===== src/rtl/demux_l2_1a4.sv =====
// Byte-lane deserializer: distributes a serial byte stream round-robin into four
// lanes and presents each group in parallel, flushing partial groups after an idle timeout.
module demux_l2_1a4 #(
  parameter int WIDTH      = 8,
  parameter int IDLE_LIMIT = 4
) (
  input  logic             clk_4f,
  input  logic             reset,
  input  logic [WIDTH-1:0] data_in,
  input  logic             valid_in,
  output logic [WIDTH-1:0] data_out0,
  output logic [WIDTH-1:0] data_out1,
  output logic [WIDTH-1:0] data_out2,
  output logic [WIDTH-1:0] data_out3,
  output logic             valid_out0,
  output logic             valid_out1,
  output logic             valid_out2,
  output logic             valid_out3,
  output logic             frame_strobe,
  output logic             partial
);

  typedef enum logic {EMPTY = 1'b0, FILLING = 1'b1} state_t;

  localparam logic [3:0] IDLE_MAX = 4'(IDLE_LIMIT - 1);

  state_t           state_q;
  logic [1:0]       ptr_q;
  logic [3:0]       idle_q;
  logic [WIDTH-1:0] buf_q  [3];
  logic [2:0]       wr_q;
  logic [WIDTH-1:0] dout_q [4];
  logic [3:0]       vout_q;
  logic             strobe_q;
  logic             partial_q;

  always_ff @(posedge clk_4f) begin
    if (reset) begin
      state_q   <= EMPTY;
      ptr_q     <= '0;
      idle_q    <= '0;
      wr_q      <= '0;
      vout_q    <= '0;
      strobe_q  <= 1'b0;
      partial_q <= 1'b0;
      for (int n = 0; n < 3; n++) buf_q[n]  <= '0;
      for (int n = 0; n < 4; n++) dout_q[n] <= '0;
    end else begin
      strobe_q  <= 1'b0;
      partial_q <= 1'b0;
      case (state_q)
        EMPTY: begin
          if (valid_in) begin
            buf_q[0] <= data_in;
            wr_q     <= 3'b001;
            ptr_q    <= 2'd1;
            idle_q   <= '0;
            state_q  <= FILLING;
          end
        end
        FILLING: begin
          if (valid_in) begin
            idle_q <= '0;
            if (ptr_q == 2'd3) begin
              // Fourth byte goes straight to lane 3; buffers supply lanes 0..2.
              for (int n = 0; n < 3; n++) dout_q[n] <= buf_q[n];
              dout_q[3] <= data_in;
              vout_q    <= 4'b1111;
              strobe_q  <= 1'b1;
              ptr_q     <= '0;
              wr_q      <= '0;
              state_q   <= EMPTY;
            end else begin
              for (int n = 0; n < 3; n++) begin
                if (ptr_q == 2'(n)) begin
                  buf_q[n] <= data_in;
                  wr_q[n]  <= 1'b1;
                end
              end
              ptr_q <= ptr_q + 2'd1;
            end
          end else if (idle_q == IDLE_MAX) begin
            // Timeout flush: only lanes that were written carry data.
            for (int n = 0; n < 3; n++) begin
              dout_q[n] <= wr_q[n] ? buf_q[n] : '0;
              vout_q[n] <= wr_q[n];
            end
            dout_q[3] <= '0;
            vout_q[3] <= 1'b0;
            strobe_q  <= 1'b1;
            partial_q <= 1'b1;
            ptr_q     <= '0;
            idle_q    <= '0;
            wr_q      <= '0;
            state_q   <= EMPTY;
          end else begin
            idle_q <= idle_q + 4'd1;
          end
        end
        default: state_q <= EMPTY;
      endcase
    end
  end

  assign data_out0    = dout_q[0];
  assign data_out1    = dout_q[1];
  assign data_out2    = dout_q[2];
  assign data_out3    = dout_q[3];
  assign valid_out0   = vout_q[0];
  assign valid_out1   = vout_q[1];
  assign valid_out2   = vout_q[2];
  assign valid_out3   = vout_q[3];
  assign frame_strobe = strobe_q;
  assign partial      = partial_q;

endmodule


===== config.mk =====
export PLATFORM = asap7
export DESIGN_NAME = demux_l2_1a4
export DESIGN_NICKNAME = d
export VERILOG_FILES = /design/src/rtl/demux_l2_1a4.sv
export SDC_FILE = /design/constraint.sdc
export NUM_CORES = 1
export LEC_CHECK = 0
export ABC_AREA = 1
export BUFFER_PORTS_ARGS = -buffer_cell BUFx2_ASAP7_75t_R
export CAP_MARGIN = 20
export CORE_MARGIN = 1
export CORE_UTILIZATION = 40
export CORNER = WC
export CTS_BUF_LIST = BUFx16f_ASAP7_75t_R
export DETAILED_ROUTE_END_ITERATION = 6
export MAX_ROUTING_LAYER = M5
export PLACE_DENSITY = 0.56
export SLEW_MARGIN = 40
export SYNTH_ARGS = -nofsm -noshare
export SYNTH_HDL_FRONTEND = slang
export SYNTH_SLANG_ARGS = --single-unit

===== constraint.sdc =====
# times in ps, capacitances in fF
create_clock -name clk_4f -period 931 [get_ports clk_4f]
set_input_delay 232.75 -clock clk_4f [delete_from_list [all_inputs] [get_ports clk_4f]]
set_output_delay 232.75 -clock clk_4f [all_outputs]
set_load 0.5 [all_outputs]

==> results.yml, run 1 <==
clock_network:
  clk-insertion-delay-late_ps: 65
  htree_num_levels: 3
  tritoncts_clock_tree: "done"
  cts-hold-fix-buffers: 0
  clkSinkCount: 72
  clock_tree.root_cell: "BUFx16f"
  cts-root-to-sink-buffers: 2
  cts_setup_buffers: 0
  clkSlewWorstSetupHoldPaths_ps: 16
  postCtsResizedCells: 0
  cts_buffers: 9
placement:
  port_buffers: 48
  place_congestion: 0.522
  dp_hpwl_microns: 611
job:
  drv.max_cap_violation_count: 0
detailed_routing:
  detail_route.iter0.violations: 55
  m4_length_microns: 40
  dr_vias: 2929
  detail_route.wirelength_microns: 799
  wl_m2_microns: 373
  detailroute.wirelength.m3_microns: 357
  wire_per_inst_microns: 1.51
  detail_route.vias_per_cell: 5.54
  drt-pass1-iter-count: 5
  antenna_left: 0
  drc: 0
sta:
  grt_setup_unrepaired: "no"
  hold_violations: 0
  fmax_mhz: 1680
  worst_max_slew_margin_expressed_relative_to_the_limit_pct: 44.9
  post-route-min-period_ps: 595
  slew_viol_final: 0
  setup_tns_ps: 0
  min_period_over_period_pct: 63.9
  finalSetupViolCount: 0
  worstMarginPinSlew_ps: 176
  worst_clock_skew_ps: 3.93
layout:
  most-common-layout-cells: "INVx1 (79), NAND2x1 (72), DFFHQNx1 (71), BUFx2 (50), OAI21x1 (28)"
  commonest_non_fill_non_tap_cell_in_the_layout: "INVx1"
  final_layout_size_suffix_gt1_share_pct: 26.0
  nets: 453
  utilization_pct: 47.6
  area_delta_synth_final_pct: 17.0
  antenna_cells_inserted: 0
floorplan:
  die_y_microns: 13.2
  core_sq_um: 124
  ioPinCount: 49
  die-area_sq_um: 175
  rows: 41
  start_util_pct: 40.7
  die_width_microns: 13.2
setup_path:
  critPathRequiredTime_ps: 980
  crit_path_max_fanout: 18
  crit_path_start_kind: "primary input"
  setup.worst_path.class: "primary input to register"
  critPathArrivalTime_ps: 644
  end_kind: "register"
hold_path:
  worstHoldPathType: "register to register"
pwr:
  vdd.ir_drop.worst_mv: 1.98
  pwr_density_nw_per_um2: 3070
  power.static_leakage_nw: 750
logic_synthesis:
  synth_fp_nets: 400
  synth.yosys.warnings: 1
  syn-mean-instance-area_sq_um: 0.129
  netlist_instances: 389
  yosysSeqAreaShare_pct: 41.7
  synthDistinctLibCells: 24
  ys_ff_latch: 72
  mappedNetlistArea_sq_um: 50.3
global_route:
  maximum_number_of_pins_on_one_net_before_global_route_repair: 19
  grt_pass1_vias: 2931
  global_route.usage.total_pct: 8.04
  grt_overflow: 0
  wire_length_of_the_first_global_routing_pass_mm: 1.36
status:
  run_status: "finished clean"
-- cell usage after synthesis, drive strengths merged --
library cell / count / share of area [%]
NOR2: 23 / 4.6
OA21: 12 / 2.4
NAND3: 18 / 5.7
OR3: 3 / 0.52
AND2: 2 / 0.35
DFFHQN: 72 / 42
OAI21: 28 / 6.5
AO21: 10 / 1.8
BUF: 15 / 3.4
AND3: 12 / 2.1
NOR3: 1 / 0.32
NAND2: 92 / 18
AOI221: 2 / 0.81
AOI21: 18 / 4.2
OAI22: 1 / 0.29
INV: 80 / 7.1
-- worst max-delay path: stages --
cell     delay [ps]
BUFx2            71
INVx4            40
NOR2x2           37
INVx1            38
NOR2x2           86
NOR2x2           78
NAND2x1          36
AOI21x1          18
-- final timing paths --
kind                 from            to  slack [ps]  depth (start not counted)
max              valid_in  dout_q[3][3]         336                          8
min          buf_q[0][18]  buf_q[0][18]          76                          1
max reg2reg       state_q  dout_q[3][3]         400                          6
min reg2reg  buf_q[0][18]  buf_q[0][18]          76                          1
-- per-stage QoR --
stage | cells | hold WS (ps) | area [sq um] | setup slack, ps | total power [W]
floorplan | 389 | 74.2 | 50.3 | 429 | 0.0000913
global placement | 506 | 76.8 | 54.7 | 246 | 0.0000926
detailed placement | 513 | 77.1 | 55.4 | 274 | 0.0000933
CTS | 529 | 77.3 | 58.9 | 337 | 0.000182
global route | 529 | 80.1 | 58.9 | 314 | 0.000186
finish | 529 | 76.1 | 58.9 | 336 | 0.000181
-- flip-flops by register name (all words and copies together) (netlist names) --
| signal | cells |
|---|---|
| dout_q | 32 |
| buf_q | 24 |
| idle_q | 4 |
| vout_q | 4 |
| wr_q | 3 |
| ptr_q | 2 |
| frame_strobe | 1 |
| partial | 1 |
| state_q | 1 |
-- per-layer routing --
layer / vias to the layer above / part of all wire [%] / GRT usage (%)
M1: 1291 / - / -
M2: 1519 / 47 / 14.2
M3: 88 / 45 / 11.2
M4: 31 / 5.0 / 2.12
M5: 0 / 3.5 / 2.91
M6: 0 / 0 / -
M7: - / 0 / -
-- power breakdown --
group / internal [W] / leakage (nW) / switching [W] / total, W
Clock: 0.0000585 / 74.3 / 0.0000306 / 0.0000891
Combinational: 0.00000475 / 487 / 0.00000791 / 0.0000131
Sequential: 0.0000759 / 189 / 0.00000220 / 0.0000783
-- cells by family (layout without fill, tap and decap cells) --
group / count (synthesis) / after routing / share of synthesized area, %
buf+inv: 95 / 153 / 10.5
compound gates: 71 / 71 / 16.0
simple gates: 151 / 151 / 31.9
flops: 72 / 72 / 41.7
-- layout make-up --
cell class	count	area [sq um]
Sequential cell	72	21.0
Inverter	80	3.57
Fill cell	647	64.8
Multi-Input combinational cell	222	24.1
Timing Repair Buffer	57	4.32
Tap cell	82	2.39
Clock inverter	6	0.321
Clock buffer	10	3.21
Note: power is estimated with default switching activity, not from simulation.
==> inputs of run 2 (changes only) <==
--- a/config.mk
+++ b/config.mk
@@ -14,7 +14,7 @@
 export CTS_BUF_LIST = BUFx16f_ASAP7_75t_R
 export DETAILED_ROUTE_END_ITERATION = 6
 export MAX_ROUTING_LAYER = M5
-export PLACE_DENSITY = 0.56
+export PLACE_DENSITY = 0.59
 export SLEW_MARGIN = 40
 export SYNTH_ARGS = -nofsm -noshare
 export SYNTH_HDL_FRONTEND = slang
==> constraint.sdc (replaced) <==
# times in ps, capacitances in fF
create_clock -name clk_4f -period 480 [get_ports clk_4f]
set_input_delay 120 -clock clk_4f [delete_from_list [all_inputs] [get_ports clk_4f]]
set_output_delay 120 -clock clk_4f [all_outputs]
set_load 0.5 [all_outputs]
==> run 2 against run 1 <==
  * Design area increased by 0.94%
  * Wire length up 2.3%
  * Sequential power grew 93%
  * Clock skew rose by 2.5 ps
  * Core utilization up 0.45 points
  * Critical path depth shrank 3
  * Clock-buffer cell count is 1 higher
==> results.yml, run 2 (synthesis gave the netlist of run 1 again) <==
status:
  run_status: "finished clean"
layout:
  commonest_non_fill_non_tap_cell_in_the_layout: "INVx1"
  nets: 457
  max_flop_register: "dout_q"
  final_layout_size_suffix_gt1_share_pct: 26.4
  reg.largest.list: "dout_q (32), buf_q (24)"
  largest_register_ffs: 32
  antenna_cells_inserted: 0
  most-common-layout-cells: "INVx1 (77), NAND2x1 (72), DFFHQNx1 (72), BUFx2 (54), OAI21x1 (28)"
  area_delta_synth_final_pct: 18.1
  layout.cell_area.non_filler_sq_um: 59.5
detailed_routing:
  detailroute.wirelength.m3_microns: 361
  antenna_left: 0
  m4_length_microns: 53
  detail_route.iter0.violations: 65
  wl_m2_microns: 371
  drt-pass1-iter-count: 3
  drc: 0
  dr_vias: 2992
  detail_route.vias_per_cell: 5.62
  wire_per_inst_microns: 1.54
  max_layer_used: "M5"
  detail_route.wirelength_microns: 817
sta:
  min_period_over_period_pct: 91.7
  finalSetupViolCount: 0
  hold_violations: 0
  post-route-min-period_ps: 440
  grt_setup_unrepaired: "no"
  fmax_mhz: 2270
  slew_viol_final: 0
  worstMarginPinSlew_ps: 166
  worst_max_slew_margin_expressed_relative_to_the_limit_pct: 48.1
  setup_tns_ps: 0
  worst_clock_skew_ps: 6.45
setup_path:
  end_kind: "register"
  path_cells: "NOR2x1 -> NAND2x1 -> OAI21x1 -> NAND3x1 -> NAND2x2"
  critPathArrivalTime_ps: 496
  regToRegEndpoint: "dout_q[2][6]"
  timing.reg2reg.setup_slack_ps: 40
  crit_path_max_fanout: 11
  timing.rr.start: "ptr_q[0]"
  crit_path_start_kind: "register"
  setup.worst_path.class: "register to register"
  ff2ff_path_depth: 5
  cpPeakStageDelay_ps: 121
  cp_slowest_cell: "DFFHQNx1"
  critPathRequiredTime_ps: 536
clock_network:
  htree_num_levels: 3
  clkSinkCount: 72
  cts_setup_buffers: 0
  tritoncts_clock_tree: "done"
  clock_tree.root_cell: "BUFx16f"
  cts-hold-fix-buffers: 0
  postCtsResizedCells: 0
  cts_buffers: 9
  clk-insertion-delay-late_ps: 68
  cts-root-to-sink-buffers: 2
  clkSlewWorstSetupHoldPaths_ps: 17
hold_path:
  hold_path_end: "buf_q[0][21]"
  timing.hold.worst.start: "buf_q[0][21]"
  hold_crit_depth: 1
  worstHoldPathType: "register to register"
global_route:
  grt_pass1_vias: 2927
  wire_length_of_the_first_global_routing_pass_mm: 1.35
  maximum_number_of_pins_on_one_net_before_global_route_repair: 27
  grt_overflow: 0
  global_route.usage.total_pct: 8.07
pwr:
  power.static_leakage_nw: 766
  vdd.ir_drop.worst_mv: 3.65
  pwr_density_nw_per_um2: 6100
placement:
  dp_hpwl_microns: 609
  place_area_sq_um: 55.7
  port_buffers: 48
  place_congestion: 0.541
job:
  drv.max_cap_violation_count: 0
floorplan:
  die_y_microns: 13.2
  core_sq_um: 124
  die-area_sq_um: 175
  ioPinCount: 49
  rows: 41
  die_width_microns: 13.2
  start_util_pct: 40.7
-- run 2: worst max-delay path, delay by kind of cell (launching register included) --
family             cells  cell delay, ps
and+or+nand+nor        4             218
DFF                    1             121
AOI/OAI and AO/OA      1              87
-- run 2: metal layers --
layer	GRT usage, %	vias to the layer above
M1	-	1298
M2	14.1	1565
M3	10.9	94
M4	2.46	35
M5	3.14	0
M6	-	0
M7	-	-
-- run 2: metrics by stage --
step	power, W	setup WS (ps)	cells	hold slack [ps]	utilization, %
2_1_floorplan	0.000177	90.7	389	74.2	-
3_3_place_gp	0.000180	24.6	515	76.3	44.8
4_1_cts	0.000366	41.6	532	77.3	48.1
6_report	0.000363	39.7	532	76.3	48.1
5_1_grt	0.000372	24.8	532	79.4	48.1
3_5_place_dp	0.000180	21.3	517	77.1	45.0
-- run 2: worst max path at each step --
stage	startpoint	to	slack (ps)
final	ptr_q[0]	dout_q[2][6]	40
after global routing	ptr_q[0]	dout_q[2][5]	25
after CTS	ptr_q[0]	dout_q[2][3]	42
after detailed placement	valid_in	dout_q[2][3]	21
after global placement	valid_in	dout_q[2][3]	25
after floorplan	valid_in	dout_q[0][0]	91
-- run 2: where the power goes --
group	switching [W]	internal (W)
clock network	0.0000616	0.000125
registers	0.00000386	0.000147
logic	0.0000159	0.00000883
total	0.0000813	0.000281
-- run 2: final cells by class --
class / instances / area, sq um
well taps: 82 / 2.39
multi-input cells: 222 / 24.1
clock inverters: 4 / 0.292
inverters: 80 / 3.57
clock buffers: 11 / 3.53
fillers: 671 / 64.3
flip-flops and latches: 72 / 21.0
repair buffers: 61 / 4.61
==> inputs of run 3 (changes only) <==
--- a/config.mk
+++ b/config.mk
@@ -14,7 +14,7 @@
 export CTS_BUF_LIST = BUFx16f_ASAP7_75t_R
 export DETAILED_ROUTE_END_ITERATION = 6
 export MAX_ROUTING_LAYER = M5
-export PLACE_DENSITY = 0.59
+export PLACE_DENSITY = 0.75
 export SLEW_MARGIN = 40
 export SYNTH_ARGS = -nofsm -noshare
 export SYNTH_HDL_FRONTEND = slang
==> run 3 against run 2 <==
  * Setup slack worse by 1.4 ps
  * Design area down 0.32%
  * Non-clock buffer count down 2
  * Critical path depth stayed put
  * Wire length shrank 1.6%
  * Die area is the same
  * Highest routed layer unchanged
==> results.yml, run 3 (synthesis gave the netlist of run 1 again) <==
setup_path:
  critPathRequiredTime_ps: 535
  end_kind: "register"
  critPathArrivalTime_ps: 497
  crit_path_start_kind: "register"
  crit_path_max_fanout: 11
  setup.worst_path.class: "register to register"
layout:
  final_layout_size_suffix_gt1_share_pct: 25.9
  commonest_non_fill_non_tap_cell_in_the_layout: "INVx1"
  reg.largest.list: "dout_q (32), buf_q (24)"
  area_delta_synth_final_pct: 17.8
  utilization_pct: 47.9
  max_flop_register: "dout_q"
  layout.cell_area.non_filler_sq_um: 59.3
  most-common-layout-cells: "INVx1 (78), NAND2x1 (72), DFFHQNx1 (72), BUFx2 (54), OAI21x1 (28)"
  nets: 455
  largest_register_ffs: 32
  antenna_cells_inserted: 0
global_route:
  grt_util_m4_pct: 2.19
  wire_length_of_the_first_global_routing_pass_mm: 1.35
  grt_pass1_vias: 3007
  grt_overflow: 0
  global_route.usage.total_pct: 7.85
  grtUsagem2_pct: 13.1
  globalRoutem3Util_pct: 11.8
  maximum_number_of_pins_on_one_net_before_global_route_repair: 27
  top_usage_layer: "M2"
placement:
  place_area_sq_um: 55.5
  place_congestion: 0.542
  port_buffers: 48
  dp_hpwl_microns: 622
  dp_worst_setup_slack_ps: 23.5
detailed_routing:
  detail_route.wirelength_microns: 804
  detail_route.vias_per_cell: 5.71
  antenna_left: 0
  drt-pass1-iter-count: 2
  wire_per_inst_microns: 1.52
  dr_vias: 3026
  detail_route.iter0.violations: 73
  drc: 0
sta:
  min_period_over_period_pct: 92.0
  setup_ws_ps: 38.3
  grt_setup_unrepaired: "no"
  worst_max_slew_margin_expressed_relative_to_the_limit_pct: 45.9
  post-route-min-period_ps: 442
  worst_clock_skew_ps: 4.99
  worstMarginPinSlew_ps: 173
  whs_ps: 77.3
  hold_violations: 0
  finalSetupViolCount: 0
  fmax_mhz: 2260
  slew_viol_final: 0
  setup_tns_ps: 0
job:
  drv.max_cap_violation_count: 0
clock_network:
  clkSinkCount: 72
  htree_num_levels: 3
  cts_setup_buffers: 0
  cts-root-to-sink-buffers: 2
  tritoncts_clock_tree: "done"
  cts-hold-fix-buffers: 0
  clock_tree.root_cell: "BUFx16f"
  clkSlewWorstSetupHoldPaths_ps: 15
  cts_buffers: 9
  clk-insertion-delay-late_ps: 65
  postCtsResizedCells: 0
floorplan:
  rows: 41
  ioPinCount: 49
  core_sq_um: 124
  die-area_sq_um: 175
  die_y_microns: 13.2
  die_width_microns: 13.2
  start_util_pct: 40.7
pwr:
  power.static_leakage_nw: 761
  pwr_density_nw_per_um2: 6110
  vdd.ir_drop.worst_mv: 3.12
hold_path:
  worstHoldPathType: "register to register"
status:
  run_status: "finished clean"
## run 3: changes by cell type in the layout (fill, tap and decap cells not counted)
cell	before	now
INVx1	77	78
INVx5	0	1
INVx2	5	3
INVx6	1	0
BUFx3	5	3
INVx3	0	1
## run 3: cell type report
class	instances	area (sq um)
fill	619	64.5
multi-input combinational	222	24.1
sequential	72	21.0
timing repair buffer	59	4.43
inverter	80	3.57
clock buffer	11	3.53
tap	82	2.39
clock inverter	4	0.277
## run 3: worst paths after layout
path,from,endpoint,slack [ps],cells after the start
worst min-delay path,buf_q[0][18],buf_q[0][18],77,1
worst max register to register,ptr_q[0],dout_q[2][3],38,5
worst max-delay path,ptr_q[0],dout_q[2][3],38,5
worst min register to register,buf_q[0][18],buf_q[0][18],77,1
## run 3: per-stage QoR
stage	std cells	total power [W]
final	530	0.000362
after floorplan	389	0.000177
after detailed placement	515	0.000180
after global routing	530	0.000371
after global placement	515	0.000180
after CTS	530	0.000364
## run 3: power breakdown
part | total [W] | leakage (nW) | switching [W] | internal [W]
Combinational | 0.0000253 | 491 | 0.0000160 | 0.00000885
Clock | 0.000185 | 81.7 | 0.0000606 | 0.000125
Sequential | 0.000151 | 189 | 0.00000381 | 0.000147
## run 3: worst max-delay path, cell delays in order (launching register included)
cell      delay [ps]
DFFHQNx1         121
NOR2x1            52
NAND2x1           84
OAI21x1           86
NAND3x1           67
NAND2x2           18
## run 3: per-layer routing
metal	wire length [microns]	up-vias
M1	-	1294
M2	335	1604
M3	392	96
M4	47	32
M5	29	0
M6	0	0
M7	0	-
